### src/rtl/serial_word_receiver6_pkg.sv
// Shared definitions for the serial word receiver.
// Holds the FSM state encodings and the default match pattern, so that
// later lab blocks built around the same receiver agree on both.
package serial_word_receiver6_pkg;

    typedef enum logic [1:0] {
        ST_IDLE  = 2'd0,
        ST_SHIFT = 2'd1,
        ST_DONE  = 2'd2
    } rx_state_e;

    localparam logic [5:0] MATCH_PATTERN_DEF = 6'b110000;

endpackage

### src/rtl/serial_word_receiver6_frame_counter.sv
// frame_counter: CNT_W-bit wrapping event counter.
// Ports:
//   clk_i   - clock, rising edge
//   clr_i   - synchronous active-high clear (has priority over en_i)
//   en_i    - increment enable
//   count_o - current count; wraps from all-ones to zero with no flag
module frame_counter #(
    parameter int CNT_W = 8
) (
    input  logic             clk_i,
    input  logic             clr_i,
    input  logic             en_i,
    output logic [CNT_W-1:0] count_o
);

    logic [CNT_W-1:0] count_q;

    always_ff @(posedge clk_i) begin
        if (clr_i) begin
            count_q <= '0;
        end else if (en_i) begin
            count_q <= count_q + 1'b1;
        end
    end

    assign count_o = count_q;

endmodule

### src/rtl/serial_word_receiver6.sv
// serial_word_receiver6: reassembles a WIDTH-bit word sent LSB-first on
// serial_input after a frame_start strobe, pulses signal_valid for one
// cycle on completion, compares the word with MATCH_PATTERN and counts
// completed frames.
// Ports:
//   clockpulse    - clock, rising edge
//   clear         - synchronous active-high reset, highest priority
//   frame_start   - one-cycle strobe starting (or restarting) a frame
//   serial_input  - serial data, LSB first, sampled on the WIDTH edges after the strobe
//   signal_word   - last completed word, held until the next completion
//   signal_valid  - one-cycle pulse when signal_word updates
//   signal_match  - signal_word == MATCH_PATTERN, updated with signal_word
//   signal_busy   - high while shifting
//   signal_count  - number of bits sampled in the current frame
//   signal_frames - completed-frame counter, wraps
module serial_word_receiver6
    import serial_word_receiver6_pkg::*;
#(
    parameter int               WIDTH         = 6,
    parameter logic [WIDTH-1:0] MATCH_PATTERN = MATCH_PATTERN_DEF,
    parameter int               CNT_W         = 8
) (
    input  logic             clockpulse,
    input  logic             clear,
    input  logic             frame_start,
    input  logic             serial_input,
    output logic [WIDTH-1:0] signal_word,
    output logic             signal_valid,
    output logic             signal_match,
    output logic             signal_busy,
    output logic [2:0]       signal_count,
    output logic [CNT_W-1:0] signal_frames
);

    localparam logic [2:0] LAST_BIT = 3'(WIDTH - 1);

    rx_state_e        state_q, state_d;
    logic [WIDTH-1:0] shreg_q, shreg_d;
    logic [2:0]       cnt_q, cnt_d;
    logic [WIDTH-1:0] word_q, word_d;
    logic             valid_q, valid_d;
    logic             match_q, match_d;
    logic             frame_done;

    always_ff @(posedge clockpulse) begin
        if (clear) begin
            state_q <= ST_IDLE;
            shreg_q <= '0;
            cnt_q   <= '0;
            word_q  <= '0;
            valid_q <= 1'b0;
            match_q <= 1'b0;
        end else begin
            state_q <= state_d;
            shreg_q <= shreg_d;
            cnt_q   <= cnt_d;
            word_q  <= word_d;
            valid_q <= valid_d;
            match_q <= match_d;
        end
    end

    always_comb begin
        state_d    = state_q;
        shreg_d    = shreg_q;
        cnt_d      = cnt_q;
        word_d     = word_q;
        valid_d    = 1'b0;
        match_d    = match_q;
        frame_done = 1'b0;
        case (state_q)
            ST_IDLE: begin
                if (frame_start) begin
                    state_d = ST_SHIFT;
                    cnt_d   = '0;
                end
            end
            ST_SHIFT: begin
                if (frame_start) begin
                    // Restart: the strobe edge takes no sample; stale bits
                    // are fully overwritten by the next WIDTH samples.
                    cnt_d = '0;
                end else begin
                    shreg_d = {serial_input, shreg_q[WIDTH-1:1]};
                    if (cnt_q == LAST_BIT) begin
                        state_d    = ST_DONE;
                        cnt_d      = '0;
                        word_d     = shreg_d;
                        valid_d    = 1'b1;
                        match_d    = (shreg_d == MATCH_PATTERN);
                        frame_done = 1'b1;
                    end else begin
                        cnt_d = cnt_q + 3'd1;
                    end
                end
            end
            ST_DONE: begin
                state_d = frame_start ? ST_SHIFT : ST_IDLE;
                cnt_d   = '0;
            end
            default: begin
                state_d = ST_IDLE;
                cnt_d   = '0;
            end
        endcase
    end

    frame_counter #(
        .CNT_W (CNT_W)
    ) u_frame_counter (
        .clk_i   (clockpulse),
        .clr_i   (clear),
        .en_i    (frame_done),
        .count_o (signal_frames)
    );

    assign signal_word  = word_q;
    assign signal_valid = valid_q;
    assign signal_match = match_q;
    assign signal_busy  = (state_q == ST_SHIFT);
    assign signal_count = cnt_q;

endmodule

### config.mk
export PLATFORM = asap7
export DESIGN_NAME = serial_word_receiver6
export DESIGN_NICKNAME = d
export VERILOG_FILES = /design/src/rtl/serial_word_receiver6_pkg.sv /design/src/rtl/serial_word_receiver6_frame_counter.sv /design/src/rtl/serial_word_receiver6.sv
export SDC_FILE = /design/constraint.sdc
export NUM_CORES = 1
export LEC_CHECK = 0
export BUFFER_PORTS_ARGS = -buffer_cell BUFx2_ASAP7_75t_R
export CAP_MARGIN = 30
export CORE_ASPECT_RATIO = 0.9
export CORE_MARGIN = 1
export CORE_UTILIZATION = 51
export CORNER = TC
export CTS_BUF_LIST = BUFx8_ASAP7_75t_R
export DETAILED_ROUTE_END_ITERATION = 7
export PLACE_DENSITY_LB_ADDON = 0.12
export SYNTH_ARGS = -nofsm -noshare
export SYNTH_HDL_FRONTEND = slang
export SYNTH_SLANG_ARGS = --single-unit
### constraint.sdc
# times in ps, capacitances in fF
create_clock -name clockpulse -period 215 [get_ports clockpulse]
set_clock_uncertainty 5 [all_clocks]
set_input_delay 43 -clock clockpulse [delete_from_list [all_inputs] [get_ports clockpulse]]
set_output_delay 43 -clock clockpulse [all_outputs]
set_load 2 [all_outputs]
# --- Yosys cells after proc, flatten, opt, wreduce, memory -nomap -nowiden ---
# Index checks and enable logic that the tools add are counted.
# Widths: inputs -> output; s select.
op_classes:
  addsub: 2
  n_eq_ne: 7
  mux: 12
  n_bitwise: 1
  n_reduce_logical: 4
ops:
  columns: ["op", "n"]
  rows:
  - ["$mux 3", 3]
  - ["$add 8x1->8 const B", 1]
  - ["$eq 6x6->1 const B", 1]
  - ["$mux 2", 3]
  - ["$pmux 2 s3", 1]
  - ["$pmux 3 s2", 1]
  - ["$reduce_and 3->1", 2]
  - ["$mux 1", 4]
  - ["$ne 2x2->1 const B", 2]
  - ["$add 3x1->3 const B", 1]
  - ["$eq 3x3->1 const B", 1]
  - ["$eq 2x1->1 const B", 1]
  - ["$eq 2x2->1 const B", 1]
  - ["$logic_not 2->1", 1]
  - ["$ne 2x1->1 const B", 1]
  - ["$reduce_and 2->1", 1]
  - ["$not 1->1", 1]
word_totals:
  ff_bits: 27
  out_inout_bits: 20
  elab_cells: 33

# --- Logic depth before layout (Yosys ltp) ---
# Gate-level depths: netlist of the first run.
depth:
  word_depth: 4
  mapped_depth: 5
  ltp_nobuf: 4

# --- Cells and area by module ---
# Synthesis of the first run repeated with hierarchy kept, for this count alone.
hier_totals:
  cells_unflattened: 127
  area_unflattened_um2: 16.475
by_module_without_submodules:
  columns: ["module", "instances", "cells_per_inst", "area_each_um2"]
  rows:
  - ["serial_word_receiver6", 1, 85, 10.964]
  - ["frame_counter", 1, 42, 5.511]

# --- Least setup slack after synthesis of the first run ---
# No wires, ideal clock.
synth_path:
  kind: "register -> register"
  from: "reg cnt_q[2], in the netlist signal_count[2]"
  to: "reg u_frame_counter.count_q[3], in the netlist u_frame_counter.count_o[3]"
  setup_ps: 21.4
  arrival_time_ps: 218.5
  setup_slack_ps: -29.9
  stages_incl_launch_ff: 6
  path_buffers: 1
  period_less_slack_ps: 244.9
  path_cell_list: "DFFHQNx1 -> OR2x2 -> OR5x1 -> BUFx6f -> OA21x2 -> AOI211x1"
synth_via:
  elab_chain_cells: 4
synth_lines:
  columns: ["item", "line", "text"]
  rows:
  - ["start: declaration", "serial_word_receiver6.sv:39", "logic [2:0] cnt_q, cnt_d;"]
  - ["start signal: assignment", "serial_word_receiver6.sv:56", "cnt_q <= cnt_d;"]
  - ["$eq 3x3->1", "serial_word_receiver6.sv:85", "if (cnt_q == LAST_BIT) begin"]
  - ["$mux 1", "serial_word_receiver6.sv:85", null]
  - ["$mux 1", "serial_word_receiver6.sv:79", "if (frame_start) begin"]
  - ["$mux 1", null, null]
  - ["end signal: assignment", "serial_word_receiver6_frame_counter.sv:22", "count_q <= count_q + 1'b1;"]
  - ["end: declaration", "serial_word_receiver6_frame_counter.sv:16", "logic [CNT_W-1:0] count_q;"]
# No other way between the ends.
# A chain may end at the register's enable or synchronous reset.

# --- Worst setup path in the final report of the first run ---
layout_path:
  from: "reg cnt_q[2], in the netlist signal_count[2]"
  to: "reg word_q[5], in the netlist signal_word[5]"
layout_via:
  elab_chain_cells: 2
layout_lines:
  columns: ["item", "line", "text"]
  rows:
  - ["$eq 3x3->1", "serial_word_receiver6.sv:85", null]
  - ["$reduce_and 3->1 (no line)", null, null]
  - ["end signal: assignment", "serial_word_receiver6.sv:57", "word_q <= word_d;"]
  - ["end: declaration", "serial_word_receiver6.sv:40", "logic [WIDTH-1:0] word_q, word_d;"]
# No other way between the ends.

==> flow_summary.json, run 1 <==
{
  "crit_top_cell": "OR2x2",
  "port-buffer-count": 23,
  "synth_top_area_share_pct": 45.2,
  "cp_slowest_cell": "DFFHQNx1",
  "slew_violations": 0,
  "cts_buffers": 3,
  "finalWorstSetupSlack_ps": -13.5,
  "route.m3.wl_um": 179,
  "root_buffer": "BUFx8",
  "clk_latency_ps": 46,
  "cts_tree": "done",
  "ys_seq_elements": 26,
  "arrival_ps": 265,
  "yosysTopAreaCell": "DFFHQNx1",
  "finalCritPeriodShare_pct": 106,
  "yosysUniqueCellTypes": 23,
  "grtUsagem4_pct": 2.51,
  "clock-sinks": 26,
  "finalHoldViolations": 0,
  "status": "complete, but fails checks",
  "critical_path_class": "reg2reg",
  "io_pins": 24,
  "worst_ep_required_time_ps": 251,
  "avgRoutedWirePerCell_um": 1.56,
  "core_sq_um": 30.7,
  "grt_busiest_layer": "M2",
  "path_delay_family": "simple AND/OR/NAND/NOR gates",
  "ant_nets": 0,
  "crit_buf_inv": 1,
  "wl_um": 352,
  "synthArstFlopShare_pct": 0,
  "fp.dieArea_sq_um": 59.8,
  "slew-limit-headroom_pct": 65.5,
  "wl_m4_um": 32,
  "fp.dieH_um": 7.44,
  "setup_viol": 14,
  "gr-usage-m3_pct": 14.7,
  "layout.nets": 192,
  "wl_m2_um": 131,
  "worst_pin_slew_ps": 110,
  "start_util_pct": 54.5,
  "synth_area_leaders": "DFFHQNx1 (45%), OA211x2 (9.7%), INVx1 (6.8%)",
  "first_iter_violations": 18,
  "yosys-top-cells-count": "DFFHQNx1 (26), INVx1 (26), OA211x2 (14)",
  "syn_area_sq_um": 16.8,
  "clock_path_buffers": 2,
  "grt_pass1_vias": 1328,
  "row_count": 19,
  "grtUsagem2_pct": 15.8,
  "grt_pass1_wl_um": 563,
  "power_density_nw_per_um2": 11700,
  "cts.reportedPaths.clkPinSlew_ps": 17,
  "htree_levels": 1,
  "vias": 1330,
  "grt.overflow.total": 0,
  "crit_path_max_incr_delay_ps": 55,
  "crit_path_start_kind": "flop",
  "drive_above_1_share_pct": 51.3,
  "hpwl_um": 233,
  "drv_cap": 0,
  "ys_seq_area_share_pct": 45.2,
  "syn_nets": 134,
  "die_x_um": 8.04,
  "grt_max_degree": 21,
  "globalplace.congestion": 0.490,
  "fin_setup_tns_ps": -92.1,
  "hp-class": "in2reg",
  "violations": "setup timing",
  "leakagePower_nw": 26.6,
  "synth_flop_cell": "DFFHQNx1",
  "diodes": 0,
  "synth_cells": 130,
  "cp_cell_sequence": "OR2x2 > OR5x1 > BUFx6f > OR2x2 > OA211x2",
  "power_mw": 0.279,
  "ctsHoldBuffers": 0,
  "fmax_mhz": 4380,
  "via_per_inst": 5.91,
  "avgSynthCellArea_sq_um": 0.129,
  "drt_pass1_iterations": 2,
  "grtUsageTotal_pct": 7.16,
  "worstPathMaxFanout": 6,
  "drcViolationCount": 0,
  "ys_warn_count": 1,
  "syn_to_final_growth_pct": 41.7,
  "rsz0062_at_grt": "yes",
  "end_kind": "flop",
  "utilization_pct": 77.3,
  "post-route-min-period_ps": 228,
  "peakVddDrop_mv": 4.84
}
layout make-up:
| type | count | area, sq um |
|---|---|---|
| clock buffers | 4 | 0.700 |
| inverters | 27 | 1.25 |
| fillers | 151 | 6.98 |
| repair buffers | 56 | 5.07 |
| flip-flops and latches | 26 | 7.58 |
| multi-input cells | 74 | 8.05 |
| well taps | 38 | 1.11 |
power breakdown:
group | internal [mW] | switching (mW) | leakage [nW] | total, mW
logic | 0.0124 | 0.0113 | 19.9 | 0.0238
registers | 0.146 | 0.00230 | 5.72 | 0.148
clock network | 0.0632 | 0.0436 | 0.955 | 0.107
sequential cells by signal (all words and copies together) (netlist names):
signal                   count
u_frame_counter.count_o      8
signal_word                  6
shreg_q                      5
signal_count                 3
state_q                      2
signal_match                 1
signal_valid                 1
repair_timing:
item	CTS	global route
pin swaps	3	4
gates cloned	2	0
setup endpoints to repair	16	23
setup buffers	5	5
resized for setup	12	9
worst register-to-register path, stage delays in order, from the launching register on:
cell	delay, ps
DFFHQNx1	55
OR2x2	27
OR5x1	53
BUFx6f	27
OR2x2	23
OA211x2	34
stage by stage:
step	instances	worst slack [ps]	hold WS, ps	area (sq um)
floorplan	130	-27.3	32.7	16.9
global placement	209	-10.2	59.2	21.2
detailed placement	209	-13.8	59.2	21.2
CTS	220	-11.6	8.67	22.9
global route	225	-17.4	9.21	23.8
finish	225	-13.5	9.83	23.8
routing by layer:
layer,share of wire [%],vias up
M1,-,548
M2,37,696
M3,51,71
M4,9.1,15
M5,2.3,0
M6,0,0
M7,0,-
worst paths after layout:
check / start / endpoint / slack (ps) / depth (start not counted)
max: signal_count[2] / signal_word[5] / -13 / 5
min: clear / u_frame_counter.count_o[4] / 10 / 2
max reg2reg: signal_count[2] / signal_word[5] / -13 / 5
min reg2reg: u_frame_counter.count_o[7] / u_frame_counter.count_o[7] / 65 / 2
cells by family after synthesis:
family / share of synthesized area (%)
compound gates: 19.3
simple gates: 24.3
buf+inv: 9.30
xor+xnor: 1.91
flops: 45.2
cells in the final DEF (no fill, tap or decap), drive strengths merged:
master	count
AND2	5
AND3	5
AND4	2
AND5	2
AO21	4
AOI21	1
AOI211	1
AOI221	1
BUF	60
DFFHQN	26
INV	27
NAND2	10
NOR2	7
OA21	4
OA211	14
OAI21	3
OR2	3
OR3	6
OR4	3
OR5	1
XNOR2	2
Note: power is estimated with default switching activity, not from simulation.
==> inputs of run 2 (changes only) <==
Settings changed: SKIP_CTS_REPAIR_TIMING set to 1.
==> run 2 against run 1 <==
Effect of this change:
- the flow still finishes with violations (setup timing)
- largest power group unchanged
- clock-buffer cell count did not move
- flip-flop and latch count did not move
- highest routed layer unchanged
- non-clock buffer count up 1
- maximum frequency is 1.5% lower
- register-to-register slack got worse by 3 ps
- largest cell class unchanged
==> flow_summary.json, run 2 (same netlist as run 1, synthesis figures left out) <==
{
  "cts.reportedPaths.clkPinSlew_ps": 17,
  "post-route-min-period_ps": 232,
  "route.m3.wl_um": 184,
  "globalplace.congestion": 0.490,
  "diodes": 0,
  "dpl_worst_slack_ps": -13.8,
  "wl_um": 360,
  "end_kind": "flop",
  "peakVddDrop_mv": 4.98,
  "violations": "setup timing",
  "worst_ep_required_time_ps": 251,
  "worstPathMaxFanout": 5,
  "cts_tree": "done",
  "crit_path_max_incr_delay_ps": 56,
  "hp-class": "in2reg",
  "clock-sinks": 26,
  "clockPowerShare_pct": 38.1,
  "timing.rr.end": "signal_word[3]",
  "power_density_nw_per_um2": 11700,
  "avgRoutedWirePerCell_um": 1.59,
  "intPower_mw": 0.223,
  "worst_pin_slew_ps": 113,
  "fin_hold_ws_ps": 10.1,
  "drt_pass1_iterations": 3,
  "drcViolationCount": 0,
  "die_x_um": 8.04,
  "wl_m2_um": 138,
  "fillCellCount": 158,
  "fmax_mhz": 4310,
  "root_buffer": "BUFx8",
  "vias": 1338,
  "cp_cell_sequence": "BUFx3 > NOR2x1 > AND5x2 > BUFx6f > NAND2x1 > OA211x2",
  "start_util_pct": 54.5,
  "wl_m4_um": 30,
  "clk_latency_ps": 46,
  "fp.dieH_um": 7.44,
  "endpoint": "signal_word[3]",
  "slew-limit-headroom_pct": 64.7,
  "finalCritPeriodShare_pct": 108,
  "first_iter_violations": 28,
  "cts_buffers": 3,
  "reg2reg_from": "signal_count[0]",
  "sw_frac_of_total_pct": 20.4,
  "r2r_setup_slack_ps": -17,
  "layout_common_cells": "BUFx3 (28), DFFHQNx1 (26), INVx1 (22)",
  "finalWorstSetupSlack_ps": -16.9,
  "rsz0062_at_grt": "yes",
  "setup_viol": 16,
  "leakagePower_nw": 26.9,
  "syn_to_final_growth_pct": 42.3,
  "slew_violations": 0,
  "finalHoldViolations": 0,
  "grt_pass1_wl_um": 511,
  "largest_reg_flops": 8,
  "via_per_inst": 5.92,
  "crit_path_start_kind": "flop",
  "core_sq_um": 30.7,
  "path_depth": 6,
  "port-buffer-count": 23,
  "critical_path_class": "reg2reg",
  "grt_max_degree": 21,
  "drv_cap": 0,
  "row_count": 19,
  "status": "complete, but fails checks",
  "io_pins": 24,
  "clock_path_buffers": 2,
  "seqPwrFrac_pct": 53.1,
  "arrival_ps": 268,
  "ant_nets": 0,
  "hpwl_um": 233,
  "fp.dieArea_sq_um": 59.8,
  "setup.worst_path.start": "signal_count[0]",
  "crit_buf_inv": 2,
  "grtUsageTotal_pct": 6.42,
  "combPwrFrac_pct": 8.8,
  "power_switching_mw": 0.0569,
  "path_delay_family": "simple AND/OR/NAND/NOR gates",
  "r2r_cells": 6,
  "cp_slowest_cell": "DFFHQNx1",
  "layout.nets": 193,
  "grt.overflow.total": 0,
  "final_common_cell": "BUFx3",
  "htree_levels": 1,
  "worstHoldStart": "clear",
  "drive_above_1_share_pct": 51.6,
  "grt_pass1_vias": 1249
}
==> run 2: worst min-delay path by stage <==
stage                                  to  slack (ps)  cells past startpoint
3_5_place_dp   u_frame_counter.count_o[4]          59                      2
6_report       u_frame_counter.count_o[4]          10                      2
5_1_grt        u_frame_counter.count_o[4]          10                      2
3_3_place_gp   u_frame_counter.count_o[4]          59                      2
4_1_cts        u_frame_counter.count_o[4]           9                      2
2_1_floorplan  u_frame_counter.count_o[4]          33                      1
==> run 2: final cells by class <==
class | instances | area, sq um | area share [%]
clock buffers | 4 | 0.700 | 2.93
flip-flops and latches | 26 | 7.58 | 31.8
well taps | 38 | 1.11 | 4.64
multi-input cells | 74 | 7.99 | 33.5
repair buffers | 57 | 5.22 | 21.9
inverters | 27 | 1.27 | 5.31
==> run 2: through the flow <==
| stage | utilization [%] | std cells | power, mW | cell area, sq um | setup TNS (ps) |
|---|---|---|---|---|---|
| after floorplan | - | 130 | 0.165 | 16.9 | -212 |
| after global placement | 68.9 | 209 | 0.172 | 21.2 | -64.3 |
| after detailed placement | 68.9 | 209 | 0.172 | 21.2 | -114 |
| after CTS | 71.2 | 213 | 0.275 | 21.9 | -135 |
| after global routing | 77.6 | 226 | 0.286 | 23.9 | -197 |
| final | 77.6 | 226 | 0.280 | 23.9 | -137 |
==> run 2: layer usage <==
metal	share of wire, %	track usage [%]	vias up
M6	0	0	0
M2	38	15.3	708
M5	1.9	1.71	0
M3	51	12.0	66
M1	-	-	550
M7	0	0	-
M4	8.3	2.37	14
==> run 2: power groups by stage <==
| stage | Sequential, mW | Combinational, mW | Clock, mW |
|---|---|---|---|
| 6_report | 0.148 | 0.0246 | 0.106 |
| 3_3_place_gp | 0.154 | 0.0185 | 0 |
| 4_1_cts | 0.149 | 0.0187 | 0.108 |
| 2_1_floorplan | 0.154 | 0.0112 | 0 |
| 5_1_grt | 0.148 | 0.0254 | 0.113 |
| 3_5_place_dp | 0.154 | 0.0186 | 0 |
==> run 2: worst reg2reg max path, stage delays in order, from the launching register on <==
cell	delay, ps
DFFHQNx1	56
BUFx3	26
NOR2x1	23
AND5x2	48
BUFx6f	25
NAND2x1	9
OA211x2	35
